--- src/rtl/simplecpu_pkg.sv ---
// Shared definitions for the data-memory arbiter: default bus widths and
// the arbiter FSM state encoding.
package simplecpu_pkg;

  localparam int unsigned ADDR_W_DEF = 8;
  localparam int unsigned DATA_W_DEF = 8;

  typedef enum logic [0:0] {
    IDLE   = 1'b0,
    ACCESS = 1'b1
  } state_t;

endpackage

--- src/rtl/dmem_arb_pick.sv ---
// Winner selection between the CPU (port 0) and loader/debug (port 1).
// Optional feature macro: DMEM_ARB_RR_EN (round-robin ties, else port 0 wins).
// Ports:
//   req0, req1 : pending requests
//   ptr        : index of the most recent winner (ignored in fixed priority)
//   winner     : selected port index, combinational
import simplecpu_pkg::*;

module dmem_arb_pick (
  input  logic req0,
  input  logic req1,
  input  logic ptr,
  output logic winner
);

`ifdef DMEM_ARB_RR_EN
  // On a tie the port that did not win last time gets the grant.
  always_comb begin
    winner = 1'b0;
    if (req0 && req1) begin
      winner = ~ptr;
    end else if (req1) begin
      winner = 1'b1;
    end
  end
`else
  logic unused_ptr;
  assign unused_ptr = ptr;

  // Fixed priority: port 1 only wins when port 0 is not asking.
  always_comb begin
    winner = 1'b0;
    if (!req0 && req1) begin
      winner = 1'b1;
    end
  end
`endif

endmodule

--- src/rtl/dmem_arbiter.sv ---
// Two-port arbiter in front of a single-port data memory with combinational
// read data and negedge writes. Each transaction is one IDLE->ACCESS->IDLE
// round trip; reads return on rdata/rvalid of the winning port.
// Optional feature macro: DMEM_ARB_RR_EN (round-robin tie-break with pointer).
// Ports:
//   clk, rst                              : clock, async active-high reset
//   req/we/addr/wdata{0,1}                : requester inputs (0 = CPU, 1 = loader)
//   gnt/rvalid/rdata{0,1}                 : requester outputs
//   mem_raddr, mem_waddr, mem_we, mem_din : memory command
//   mem_dout                              : memory read data (combinational)
//   busy, owner                           : in ACCESS / latched winner index
import simplecpu_pkg::*;

module dmem_arbiter #(
  parameter int unsigned ADDR_W = ADDR_W_DEF,
  parameter int unsigned DATA_W = DATA_W_DEF
) (
  input  logic              clk,
  input  logic              rst,
  input  logic              req0,
  input  logic              we0,
  input  logic [ADDR_W-1:0] addr0,
  input  logic [DATA_W-1:0] wdata0,
  output logic              gnt0,
  output logic              rvalid0,
  output logic [DATA_W-1:0] rdata0,
  input  logic              req1,
  input  logic              we1,
  input  logic [ADDR_W-1:0] addr1,
  input  logic [DATA_W-1:0] wdata1,
  output logic              gnt1,
  output logic              rvalid1,
  output logic [DATA_W-1:0] rdata1,
  output logic [ADDR_W-1:0] mem_raddr,
  output logic [ADDR_W-1:0] mem_waddr,
  output logic              mem_we,
  output logic [DATA_W-1:0] mem_din,
  input  logic [DATA_W-1:0] mem_dout,
  output logic              busy,
  output logic              owner
);

  state_t state_q;
  state_t state_d;

  logic              win;
  logic              ptr;
  logic              start;
  logic              sel_we;
  logic [ADDR_W-1:0] sel_addr;
  logic [DATA_W-1:0] sel_wdata;

`ifdef DMEM_ARB_RR_EN
  logic ptr_q;

  // Pointer remembers the last winner; advances on every accepted request.
  always_ff @(posedge clk or posedge rst) begin
    if (rst) begin
      ptr_q <= 1'b0;
    end else if (start) begin
      ptr_q <= win;
    end
  end

  assign ptr = ptr_q;
`else
  assign ptr = 1'b0;
`endif

  dmem_arb_pick u_pick (
    .req0   (req0),
    .req1   (req1),
    .ptr    (ptr),
    .winner (win)
  );

  assign start     = (state_q == IDLE) && (req0 || req1);
  assign sel_we    = win ? we1 : we0;
  assign sel_addr  = win ? addr1 : addr0;
  assign sel_wdata = win ? wdata1 : wdata0;

  // State register.
  always_ff @(posedge clk or posedge rst) begin
    if (rst) begin
      state_q <= IDLE;
    end else begin
      state_q <= state_d;
    end
  end

  // Next state: ACCESS always lasts exactly one cycle.
  always_comb begin
    state_d = state_q;
    case (state_q)
      IDLE:    if (req0 || req1) state_d = ACCESS;
      ACCESS:  state_d = IDLE;
      default: state_d = IDLE;
    endcase
  end

  // Registered outputs: the memory command registers double as the latched
  // request, so they naturally hold their value through IDLE.
  always_ff @(posedge clk or posedge rst) begin
    if (rst) begin
      mem_raddr <= '0;
      mem_waddr <= '0;
      mem_din   <= '0;
      mem_we    <= 1'b0;
      gnt0      <= 1'b0;
      gnt1      <= 1'b0;
      rvalid0   <= 1'b0;
      rvalid1   <= 1'b0;
      rdata0    <= '0;
      rdata1    <= '0;
      busy      <= 1'b0;
      owner     <= 1'b0;
    end else begin
      rvalid0 <= 1'b0;
      rvalid1 <= 1'b0;
      if (start) begin
        mem_raddr <= sel_addr;
        mem_waddr <= sel_addr;
        mem_din   <= sel_wdata;
        mem_we    <= sel_we;
        gnt0      <= ~win;
        gnt1      <= win;
        busy      <= 1'b1;
        owner     <= win;
      end else if (state_q == ACCESS) begin
        mem_we <= 1'b0;
        gnt0   <= 1'b0;
        gnt1   <= 1'b0;
        busy   <= 1'b0;
        // mem_we still holds the latched we for the transaction ending here.
        if (!mem_we) begin
          if (owner) begin
            rdata1  <= mem_dout;
            rvalid1 <= 1'b1;
          end else begin
            rdata0  <= mem_dout;
            rvalid0 <= 1'b1;
          end
        end
      end
    end
  end

endmodule
--- config.mk ---
export PLATFORM = asap7
export DESIGN_NAME = dmem_arbiter
export DESIGN_NICKNAME = d
export VERILOG_FILES = /design/src/rtl/simplecpu_pkg.sv /design/src/rtl/dmem_arb_pick.sv /design/src/rtl/dmem_arbiter.sv
export SDC_FILE = /design/constraint.sdc
export NUM_CORES = 1
export LEC_CHECK = 0
export BUFFER_PORTS_ARGS = -buffer_cell BUFx2_ASAP7_75t_R
export CORE_MARGIN = 2
export CORE_UTILIZATION = 55
export CORNER = WC
export DETAILED_ROUTE_END_ITERATION = 10
export GPL_TIMING_DRIVEN = 1
export PLACE_DENSITY = 0.91
export SYNTH_ARGS = -nofsm -noshare
export SYNTH_HDL_FRONTEND = slang
export SYNTH_SLANG_ARGS = --single-unit
--- constraint.sdc ---
# times in ps, capacitances in fF
create_clock -name clk -period 626 [get_ports clk]
set_clock_uncertainty 10 [all_clocks]
set_input_delay 0 -clock clk [delete_from_list [all_inputs] [get_ports clk]]
set_output_delay 0 -clock clk [all_outputs]
set_load 2 [all_outputs]
==> results of run 1 <==
[report_power, final]
part	switching [mW]	internal, mW	total (mW)
Sequential	0.00934	0.0757	0.0851
Combinational	0.0410	0.0416	0.0829
Clock	0.0182	0.0128	0.0311
Total	0.0686	0.130	0.199
[per-layer routing]
metal	up-vias	wire length, um
M6	0	0
M4	43	136
M1	982	-
M5	0	46
M7	-	0
M3	220	363
M2	1337	268
[critical path: cells and delay by family (launching register included)]
family / cells / cell delay, ps
flops: 1 / 201
compound gates: 1 / 39
simple gates: 2 / 169
buf+inv: 1 / 27
[flip-flops by register name, summed over array words and instances (netlist names)]
name,cells
rvalid0,1
gnt1,1
rdata1,8
gnt0,1
state_q,1
mem_din,8
busy,1
rvalid1,1
rdata0,8
mem_we,1
owner,1
mem_waddr,8
[area by class of cell]
cell class	count	area, sq um	area share [%]
multi-input combinational	95	9.74	23.1
clock buffer	7	0.642	1.52
timing repair buffer	148	10.8	25.6
sequential	40	15.2	35.9
tie	40	1.75	4.14
inverter	53	2.57	6.08
tap	54	1.57	3.73
[synth_stat cells (all sizes together)]
cell type	count
AOI21	8
OR4	24
AND2	4
NAND2	1
DFFASRHQN	40
BUF	40
AO21	3
OR3	2
OAI21	1
AND3	1
AND4	8
OR2	16
INV	53
OA211	17
TIEHI	1
OA21	10
[cell families after synthesis]
logic type / after synthesis
buffers and inverters: 93
AND/OR/NAND/NOR: 56
flip-flops: 40
AO/OA/AOI/OAI: 39
other: 1
[final timing paths]
| check | from | end | depth (start not counted) |
|---|---|---|---|
| worst min-delay path | req1 | state_q$_DFF_PP0_ | 4 |
| worst max register to register | state_q$_DFF_PP0_ | mem_din[2]$_DFFE_PP0P_ | 4 |
| worst max-delay path | state_q$_DFF_PP0_ | mem_din[2]$_DFFE_PP0P_ | 4 |
| max in group asynchronous | rst | mem_waddr[6]$_DFFE_PP0P_ | 4 |
| min in group asynchronous | rst | mem_waddr[1]$_DFFE_PP0P_ | 4 |
| worst min register to register | rdata0[6]$_DFFE_PP0P_ | rdata0[6]$_DFFE_PP0P_ | 1 |
[per-stage QoR]
stage                     hold slack [ps]  total power, mW  worst slack (ps)
after floorplan                      25.5            0.149               292
after global placement               54.2            0.160               195
after detailed placement             54.6            0.162               191
after CTS                           0.851            0.199               155
after global routing                 1.43            0.207               139
final                                2.81            0.199               149
[what timing repair did]
item | CTS | global route
hold endpoints to repair | 77 | 2
hold buffers | 54 | 2
setup endpoints to repair | 0 | 0
==> results.sh, run 1 <==
export IMPL_slowest_stage="DFFASRHQNx1"
export IMPL_dr_pass1_iters=4
export IMPL_cp_start_kind="register"
export IMPL_setup_tns_ps=0
export IMPL_grt_busiest_layer="M2"
export IMPL_slew_headroom_pct=15.2
export IMPL_placement_cell_area_sq_um=37.5
export IMPL_cts_tree="built"
export IMPL_grt_total_usage_pct=7.20
export IMPL_final_util_pct=76.6
export IMPL_setup_viol=0
export IMPL_drive_gt1_share_pct=54.3
export IMPL_antenna_cells=0
export IMPL_path_cells="NAND2x2 > OR2x2 > OA211x2 > BUFx2"
export IMPL_postCtsSetupRepairBufs=0
export IMPL_gp_congestion=0.568
export IMPL_die_x_um=11.7
export IMPL_numCtsBuffers=5
export IMPL_fp_dieH_um=11.7
export IMPL_yosysUniqueCellTypes=22
export IMPL_finalHoldViolCount=0
export IMPL_post_route_min_period_ps=477
export IMPL_vdd_drop_max_mv=1.23
export IMPL_fmax_ghz=2.09
export IMPL_netlist_area_sq_um=32.2
export IMPL_ys_ff_latch=40
export IMPL_cts_sinks=40
export IMPL_power_leakage_nw=383
export IMPL_p_per_area_nw_per_um2=4720
export IMPL_maxCapViolations=0
export IMPL_coreArea_sq_um=55.1
export IMPL_cp_required_ps=666
export IMPL_dieArea_sq_um=136
export IMPL_final_antenna_net_count=0
export IMPL_io_buffers=92
export IMPL_nets=429
export IMPL_cp_data_arrival_time_ps=518
export IMPL_ys_top_cells_by_area="DFFASRHQNx1 (47%), OR4x1 (7.6%), INVx1 (6.6%), BUFx6f (6.3%), OA211x2 (6.2%)"
export IMPL_hold_class="in -> reg"
export IMPL_yosys_area_top_type="DFFASRHQNx1"
export IMPL_synth_avg_cell_area_sq_um=0.141
export IMPL_ys_seq_area_share_pct=47.0
export IMPL_yosys_warnings=1
export IMPL_slew_violations=0
export IMPL_grt_max_degree=41
export IMPL_use_m4_pct=5.02
export IMPL_via_per_inst=5.91
export IMPL_synth_fa_ha_area_share_pct=0
export IMPL_grt_pass1_vias=2416
export IMPL_vias=2582
export IMPL_clk_pin_slew_ps=53
export IMPL_clock_latency_ps=78
export IMPL_htreeDepth=2
export IMPL_cp_slowest_stage_delay_ps=201
export IMPL_yosysTopAreaCellShare_pct=47.0
export IMPL_fillerInstances=269
export IMPL_rsz0062_at_grt="false"
export IMPL_stdcell_count=437
export IMPL_synth_compound_area_share_pct=13.4
export IMPL_rrSetupSlack_ps=149
export IMPL_synth_simple_gate_area_share_pct=16.8
export IMPL_area_delta_synth_final_pct=31.0
export IMPL_num_rows=27
export IMPL_netlist_instances=229
export IMPL_finalCritPeriodShare_pct=76.3
export IMPL_final_cell_mix="BUFx2 (154), INVx1 (48), DFFASRHQNx1 (40), TIEHIx1 (40), OR4x1 (24)"
export IMPL_final_common_cell="BUFx2"
export IMPL_use_m2_pct=14.1
export IMPL_outcome="complete, no violations"
export IMPL_wl_um=814
export IMPL_drcViolationCount=0
export IMPL_worstSetupEndpointType="register"
export IMPL_placed_cells=374
export IMPL_wl_per_cell_um=1.86
export IMPL_tightest_slew_ps=271
export IMPL_grt_ovfl_total=0
export IMPL_synth_xor_area_share_pct=0
export IMPL_cts_buffer_depth=2
export IMPL_critPathMaxFanout=17
export IMPL_use_m3_pct=13.6
export IMPL_initial_core_util_pct=58.5
export IMPL_fin_area_sq_um=42.2
export IMPL_synth_comb_area_leader="buffers and inverters"
export IMPL_io_pins=93
export IMPL_critPathKind="reg -> reg"
export IMPL_grt_pass1_wl_mm=1.26
export IMPL_cts_repair_resized=0
export IMPL_hpwl_um=580
export IMPL_drtIter0Drc=62
export IMPL_clockRootBuffer="BUFx2"
Note: power is estimated with default switching activity, not from simulation.
==> inputs of run 2 (changes only) <==
--- a/config.mk
+++ b/config.mk
@@ -7,11 +7,11 @@
 export LEC_CHECK = 0
 export BUFFER_PORTS_ARGS = -buffer_cell BUFx2_ASAP7_75t_R
 export CORE_MARGIN = 2
-export CORE_UTILIZATION = 55
+export CORE_UTILIZATION = 46
 export CORNER = WC
 export DETAILED_ROUTE_END_ITERATION = 10
 export GPL_TIMING_DRIVEN = 1
-export PLACE_DENSITY = 0.91
+export PLACE_DENSITY = 0.82
 export SYNTH_ARGS = -nofsm -noshare
 export SYNTH_HDL_FRONTEND = slang
 export SYNTH_SLANG_ARGS = --single-unit
==> constraint.sdc (replaced) <==
# times in ps, capacitances in fF
create_clock -name clk -period 392 [get_ports clk]
set_clock_uncertainty 10 [all_clocks]
set_input_delay 0 -clock clk [delete_from_list [all_inputs] [get_ports clk]]
set_output_delay 0 -clock clk [all_outputs]
set_load 2 [all_outputs]
==> run 2 against run 1 <==
Count of clock-buffer cells in the layout grew 1. Cell area is 1.3% higher. Die area up 13%. Register-to-register slack worse by 130 ps. Sequential cell count is the same. Non-clock buffer count up 4. Critical path type unchanged. Highest routed layer unchanged.
==> results.sh, run 2 (synthesis gave the netlist of run 1 again) <==
export IMPL_cp_start_kind="register"
export IMPL_cts_repair_resized=0
export IMPL_dr_pass1_iters=4
export IMPL_cts_buffer_depth=2
export IMPL_grt_ovfl_total=0
export IMPL_p_per_area_nw_per_um2=7400
export IMPL_worstSetupEndpointType="register"
export IMPL_grt_pass1_wl_mm=1.27
export IMPL_antenna_cells=0
export IMPL_clk_pin_slew_ps=54
export IMPL_vias=2520
export IMPL_io_pins=93
export IMPL_setup_viol=0
export IMPL_num_rows=30
export IMPL_finalHoldViolCount=0
export IMPL_power_leakage_nw=387
export IMPL_finalCritPeriodShare_pct=94.3
export IMPL_wl_per_cell_um=1.80
export IMPL_dp_slack_ps=51.9
export IMPL_numCtsBuffers=5
export IMPL_timing_final_ws_setup_ps=22.4
export IMPL_rsz0062_at_grt="false"
export IMPL_cp_required_ps=436
export IMPL_clock_latency_ps=79
export IMPL_coreArea_sq_um=67.4
export IMPL_fmax_ghz=2.71
export IMPL_whs_ps=8.95
export IMPL_grt_total_usage_pct=6.52
export IMPL_total_power_mw=0.317
export IMPL_path_cells="BUFx5 > NAND2x2 > OR2x2 > OA211x2 > BUFx2"
export IMPL_drcViolationCount=0
export IMPL_final_antenna_net_count=0
export IMPL_tightest_slew_ps=263
export IMPL_clockRootBuffer="BUFx2"
export IMPL_setup_tns_ps=0
export IMPL_cts_sinks=40
export IMPL_post_route_min_period_ps=370
export IMPL_slowest_stage="DFFASRHQNx1"
export IMPL_hold_class="in -> reg"
export IMPL_drtIter0Drc=103
export IMPL_critPathKind="reg -> reg"
export IMPL_die_x_um=12.4
export IMPL_cp_slowest_stage_delay_ps=95
export IMPL_final_common_cell="BUFx2"
export IMPL_dieArea_sq_um=153
export IMPL_outcome="complete, no violations"
export IMPL_critPathMaxFanout=17
export IMPL_fp_dieH_um=12.4
export IMPL_hpwl_um=593
export IMPL_nets=433
export IMPL_slew_violations=0
export IMPL_initial_core_util_pct=47.9
export IMPL_io_buffers=92
export IMPL_maxCapViolations=0
export IMPL_area_delta_synth_final_pct=32.7
export IMPL_vdd_drop_max_mv=2.36
export IMPL_grt_pass1_vias=2561
export IMPL_gp_congestion=0.549
export IMPL_final_cell_mix="BUFx2 (158), INVx1 (48), DFFASRHQNx1 (40), TIEHIx1 (40), OR4x1 (24)"
export IMPL_wl_um=805
export IMPL_slew_headroom_pct=17.7
export IMPL_drive_gt1_share_pct=54.9
export IMPL_grt_max_degree=41
export IMPL_htreeDepth=2
export IMPL_via_per_inst=5.63
export IMPL_cts_tree="built"
export IMPL_cp_data_arrival_time_ps=413
export IMPL_fillerInstances=369
## run 2: cell count changes in the layout (fill, tap and decap cells not counted), sizes merged
cell | before | now
BUF | 155 | 160
## run 2: path summary, 6_finish.rpt
path / startpoint / endpoint / slack [ps] / depth (start not counted)
worst min register to register: rdata0[4]$_DFFE_PP0P_ / rdata0[4]$_DFFE_PP0P_ / 73 / 1
max in group asynchronous: rst / mem_we$_DFFE_PP0P_ / 288 / 4
worst max register to register: state_q$_DFF_PP0_ / mem_waddr[2]$_DFFE_PP0P_ / 22 / 5
worst max-delay path: state_q$_DFF_PP0_ / mem_waddr[2]$_DFFE_PP0P_ / 22 / 5
worst min-delay path: mem_dout[4] / rdata1[4]$_DFFE_PP0P_ / 9 / 4
min in group asynchronous: rst / rvalid0$_DFF_PP0_ / 24 / 4
## run 2: report_power, final
group	leakage, nW	switching (mW)	total, mW	internal [mW]
registers	103	0.0106	0.132	0.121
clock network	9.90	0.0285	0.0492	0.0207
logic	274	0.0686	0.136	0.0669
## run 2: critical path: cells and delay by family (launching register included)
| family | cells | cell delay (ps) |
|---|---|---|
| compound gates | 1 | 38 |
| simple gates | 2 | 110 |
| flops | 1 | 95 |
| buf+inv | 2 | 87 |
## run 2: timing repair
| action | in CTS | in global routing |
|---|---|---|
| hold endpoints to repair | 78 | 1 |
| setup buffers | 0 | 0 |
| hold buffers | 56 | 1 |
## run 2: cell type report
| type | count | area [sq um] | share of cell area (%) |
|---|---|---|---|
| multi-input combinational | 95 | 9.74 | 22.8 |
| inverter | 53 | 2.57 | 6.00 |
| sequential | 40 | 15.2 | 35.4 |
| timing repair buffer | 152 | 11.1 | 26.0 |
| tie | 40 | 1.75 | 4.09 |
| clock buffer | 8 | 0.685 | 1.60 |
| tap | 60 | 1.75 | 4.09 |
## run 2: layer usage
metal  GRT usage [%]  share of wire [%]  wire length, um  vias up
M5              2.65                6.3               51        0
M1                 -                  -                -      991
M4              4.40                 17              135       40
M7                 0                  0                0        -
M2              12.5                 32              254     1311
M6                 0                  0                0        0
M3              12.6                 45              363      178
## run 2: through the flow
stage / std cells / area, sq um / utilization (%)
3_3_place_gp: 383 / 37.9 / 56.3
2_1_floorplan: 268 / 33.9 / -
3_5_place_dp: 383 / 37.9 / 56.3
6_report: 448 / 42.8 / 63.5
4_1_cts: 447 / 42.7 / 63.4
5_1_grt: 448 / 42.8 / 63.5
==> inputs of run 3 (changes only) <==
--- a/config.mk
+++ b/config.mk
@@ -5,7 +5,7 @@
 export SDC_FILE = /design/constraint.sdc
 export NUM_CORES = 1
 export LEC_CHECK = 0
-export BUFFER_PORTS_ARGS = -buffer_cell BUFx2_ASAP7_75t_R
+export BUFFER_PORTS_ARGS = -buffer_cell BUFx4_ASAP7_75t_R
 export CORE_MARGIN = 2
 export CORE_UTILIZATION = 46
 export CORNER = WC
==> run 3 against run 2 <==
Global-route usage shrank 0.28 points. Combinational power grew 15%. Via count shrank 1.6%. Setup slack gained 9.4 ps. Critical endpoint is now mem_waddr[3]$_DFFE_PP0P_. Non-clock buffer count shrank 8. Largest power group unchanged. Wire length shrank 1.9%. Fmax grew 2.6%. Die area is the same. Core utilization grew 3.5 points.
==> results.sh, run 3 (synthesis gave the netlist of run 1 again) <==
export IMPL_via_per_inst=5.64
export IMPL_finalCritPeriodShare_pct=91.9
export IMPL_cp_slowest_stage_delay_ps=104
export IMPL_tightest_slew_ps=273
export IMPL_cts_hold_buf=47
export IMPL_grt_pass1_wl_mm=1.22
export IMPL_cp_data_arrival_time_ps=403
export IMPL_critPathMaxFanout=17
export IMPL_fmax_ghz=2.78
export IMPL_outcome="complete, no violations"
export IMPL_critPathTopFamily="flip-flops"
export IMPL_post_route_min_period_ps=360
export IMPL_maxCapViolations=0
export IMPL_wl_per_cell_um=1.80
export IMPL_coreArea_sq_um=67.4
export IMPL_cp_required_ps=435
export IMPL_num_rows=30
export IMPL_initial_core_util_pct=47.9
export IMPL_critPathKind="reg -> reg"
export IMPL_clk_pin_slew_ps=56
export IMPL_final_antenna_net_count=0
export IMPL_io_pins=93
export IMPL_cts_tree="built"
export IMPL_dieArea_sq_um=153
export IMPL_total_power_mw=0.351
export IMPL_grt_ovfl_total=0
export IMPL_setup_viol=0
export IMPL_nets=425
export IMPL_die_x_um=12.4
export IMPL_cts_sinks=40
export IMPL_antenna_cells=0
export IMPL_wl_um=790
export IMPL_power_leakage_nw=450
export IMPL_area_delta_synth_final_pct=39.9
export IMPL_gp_congestion=0.551
export IMPL_stdcell_count=440
export IMPL_cts_buffer_depth=2
export IMPL_postCtsSetupRepairBufs=0
export IMPL_p_per_area_nw_per_um2=7780
export IMPL_vdd_drop_max_mv=1.89
export IMPL_critPathBufInv=2
export IMPL_grt_total_usage_pct=6.24
export IMPL_slew_violations=0
export IMPL_fillerInstances=354
export IMPL_slew_headroom_pct=14.6
export IMPL_hold_class="in -> async"
export IMPL_final_cell_mix="BUFx4 (92), BUFx2 (56), INVx1 (48)"
export IMPL_cts_repair_resized=0
export IMPL_worstSetupEndpointType="register"
export IMPL_finalHoldViolCount=0
export IMPL_final_common_cell="BUFx4"
export IMPL_path_cells="BUFx2 > NAND2x2 > OR2x2 > OA211x2 > BUFx2"
export IMPL_setup_tns_ps=0
export IMPL_grt_pass1_vias=2436
export IMPL_drcViolationCount=0
export IMPL_placed_cells=384
export IMPL_grt_max_degree=41
export IMPL_htreeDepth=2
export IMPL_clock_latency_ps=80
export IMPL_hpwl_um=600
export IMPL_io_buffers=92
export IMPL_cp_start_kind="register"
export IMPL_clockRootBuffer="BUFx2"
export IMPL_numCtsBuffers=5
export IMPL_slowest_stage="DFFASRHQNx1"
export IMPL_dr_pass1_iters=4
export IMPL_rsz0062_at_grt="false"
export IMPL_drtIter0Drc=94
export IMPL_drive_gt1_share_pct=53.9
export IMPL_fp_dieH_um=12.4
export IMPL_vias=2480
export IMPL_cpMostUsedCell="BUFx2"
run 3: through the flow:
stage	instance area [sq um]	setup slack (ps)	utilization (%)	hold WS [ps]
after global routing	45.1	24.6	67.0	5.29
after CTS	45.0	35.2	66.9	1.65
after floorplan	33.9	57.5	-	25.5
final	45.1	31.8	67.0	1.77
after global placement	40.7	50.9	60.4	66.4
after detailed placement	40.7	45.5	60.4	67.0
run 3: cell type report:
type | instances | area [sq um] | share of cell area [%]
clock buffers | 8 | 0.948 | 2.10
tie cells | 40 | 1.75 | 3.88
repair buffers | 144 | 13.2 | 29.3
inverters | 53 | 2.57 | 5.69
flip-flops and latches | 40 | 15.2 | 33.6
well taps | 60 | 1.75 | 3.88
multi-input cells | 95 | 9.74 | 21.6
run 3: worst paths after layout:
kind / start / end / slack [ps] / cells after the start
max in group asynchronous: rst / mem_waddr[4]$_DFFE_PP0P_ / 299 / 3
worst max-delay path: state_q$_DFF_PP0_ / mem_waddr[3]$_DFFE_PP0P_ / 32 / 5
worst min register to register: rdata0[3]$_DFFE_PP0P_ / rdata0[3]$_DFFE_PP0P_ / 72 / 1
min in group clk: mem_dout[2] / rdata0[2]$_DFFE_PP0P_ / 8 / 5
worst min-delay path: rst / rdata0[6]$_DFFE_PP0P_ / 2 / 3
worst max register to register: state_q$_DFF_PP0_ / mem_waddr[3]$_DFFE_PP0P_ / 32 / 5
run 3: layer usage:
layer  GRT usage [%]  wire (um)
M2              12.4        263
M4              4.34        130
M7                 0          0
M6                 0          0
M3              11.9        353
M5              2.09         42
run 3: worst register-to-register path, delay by kind of cell (launching register included):
kind,cells,stage delay (ps)
buffers and inverters,2,76
flip-flops,1,104
AO/OA/AOI/OAI,1,38
AND/OR/NAND/NOR,2,105
run 3: power breakdown:
part / internal, mW / switching [mW]
logic: 0.0870 / 0.0684
registers: 0.121 / 0.0107
clock network: 0.0336 / 0.0299
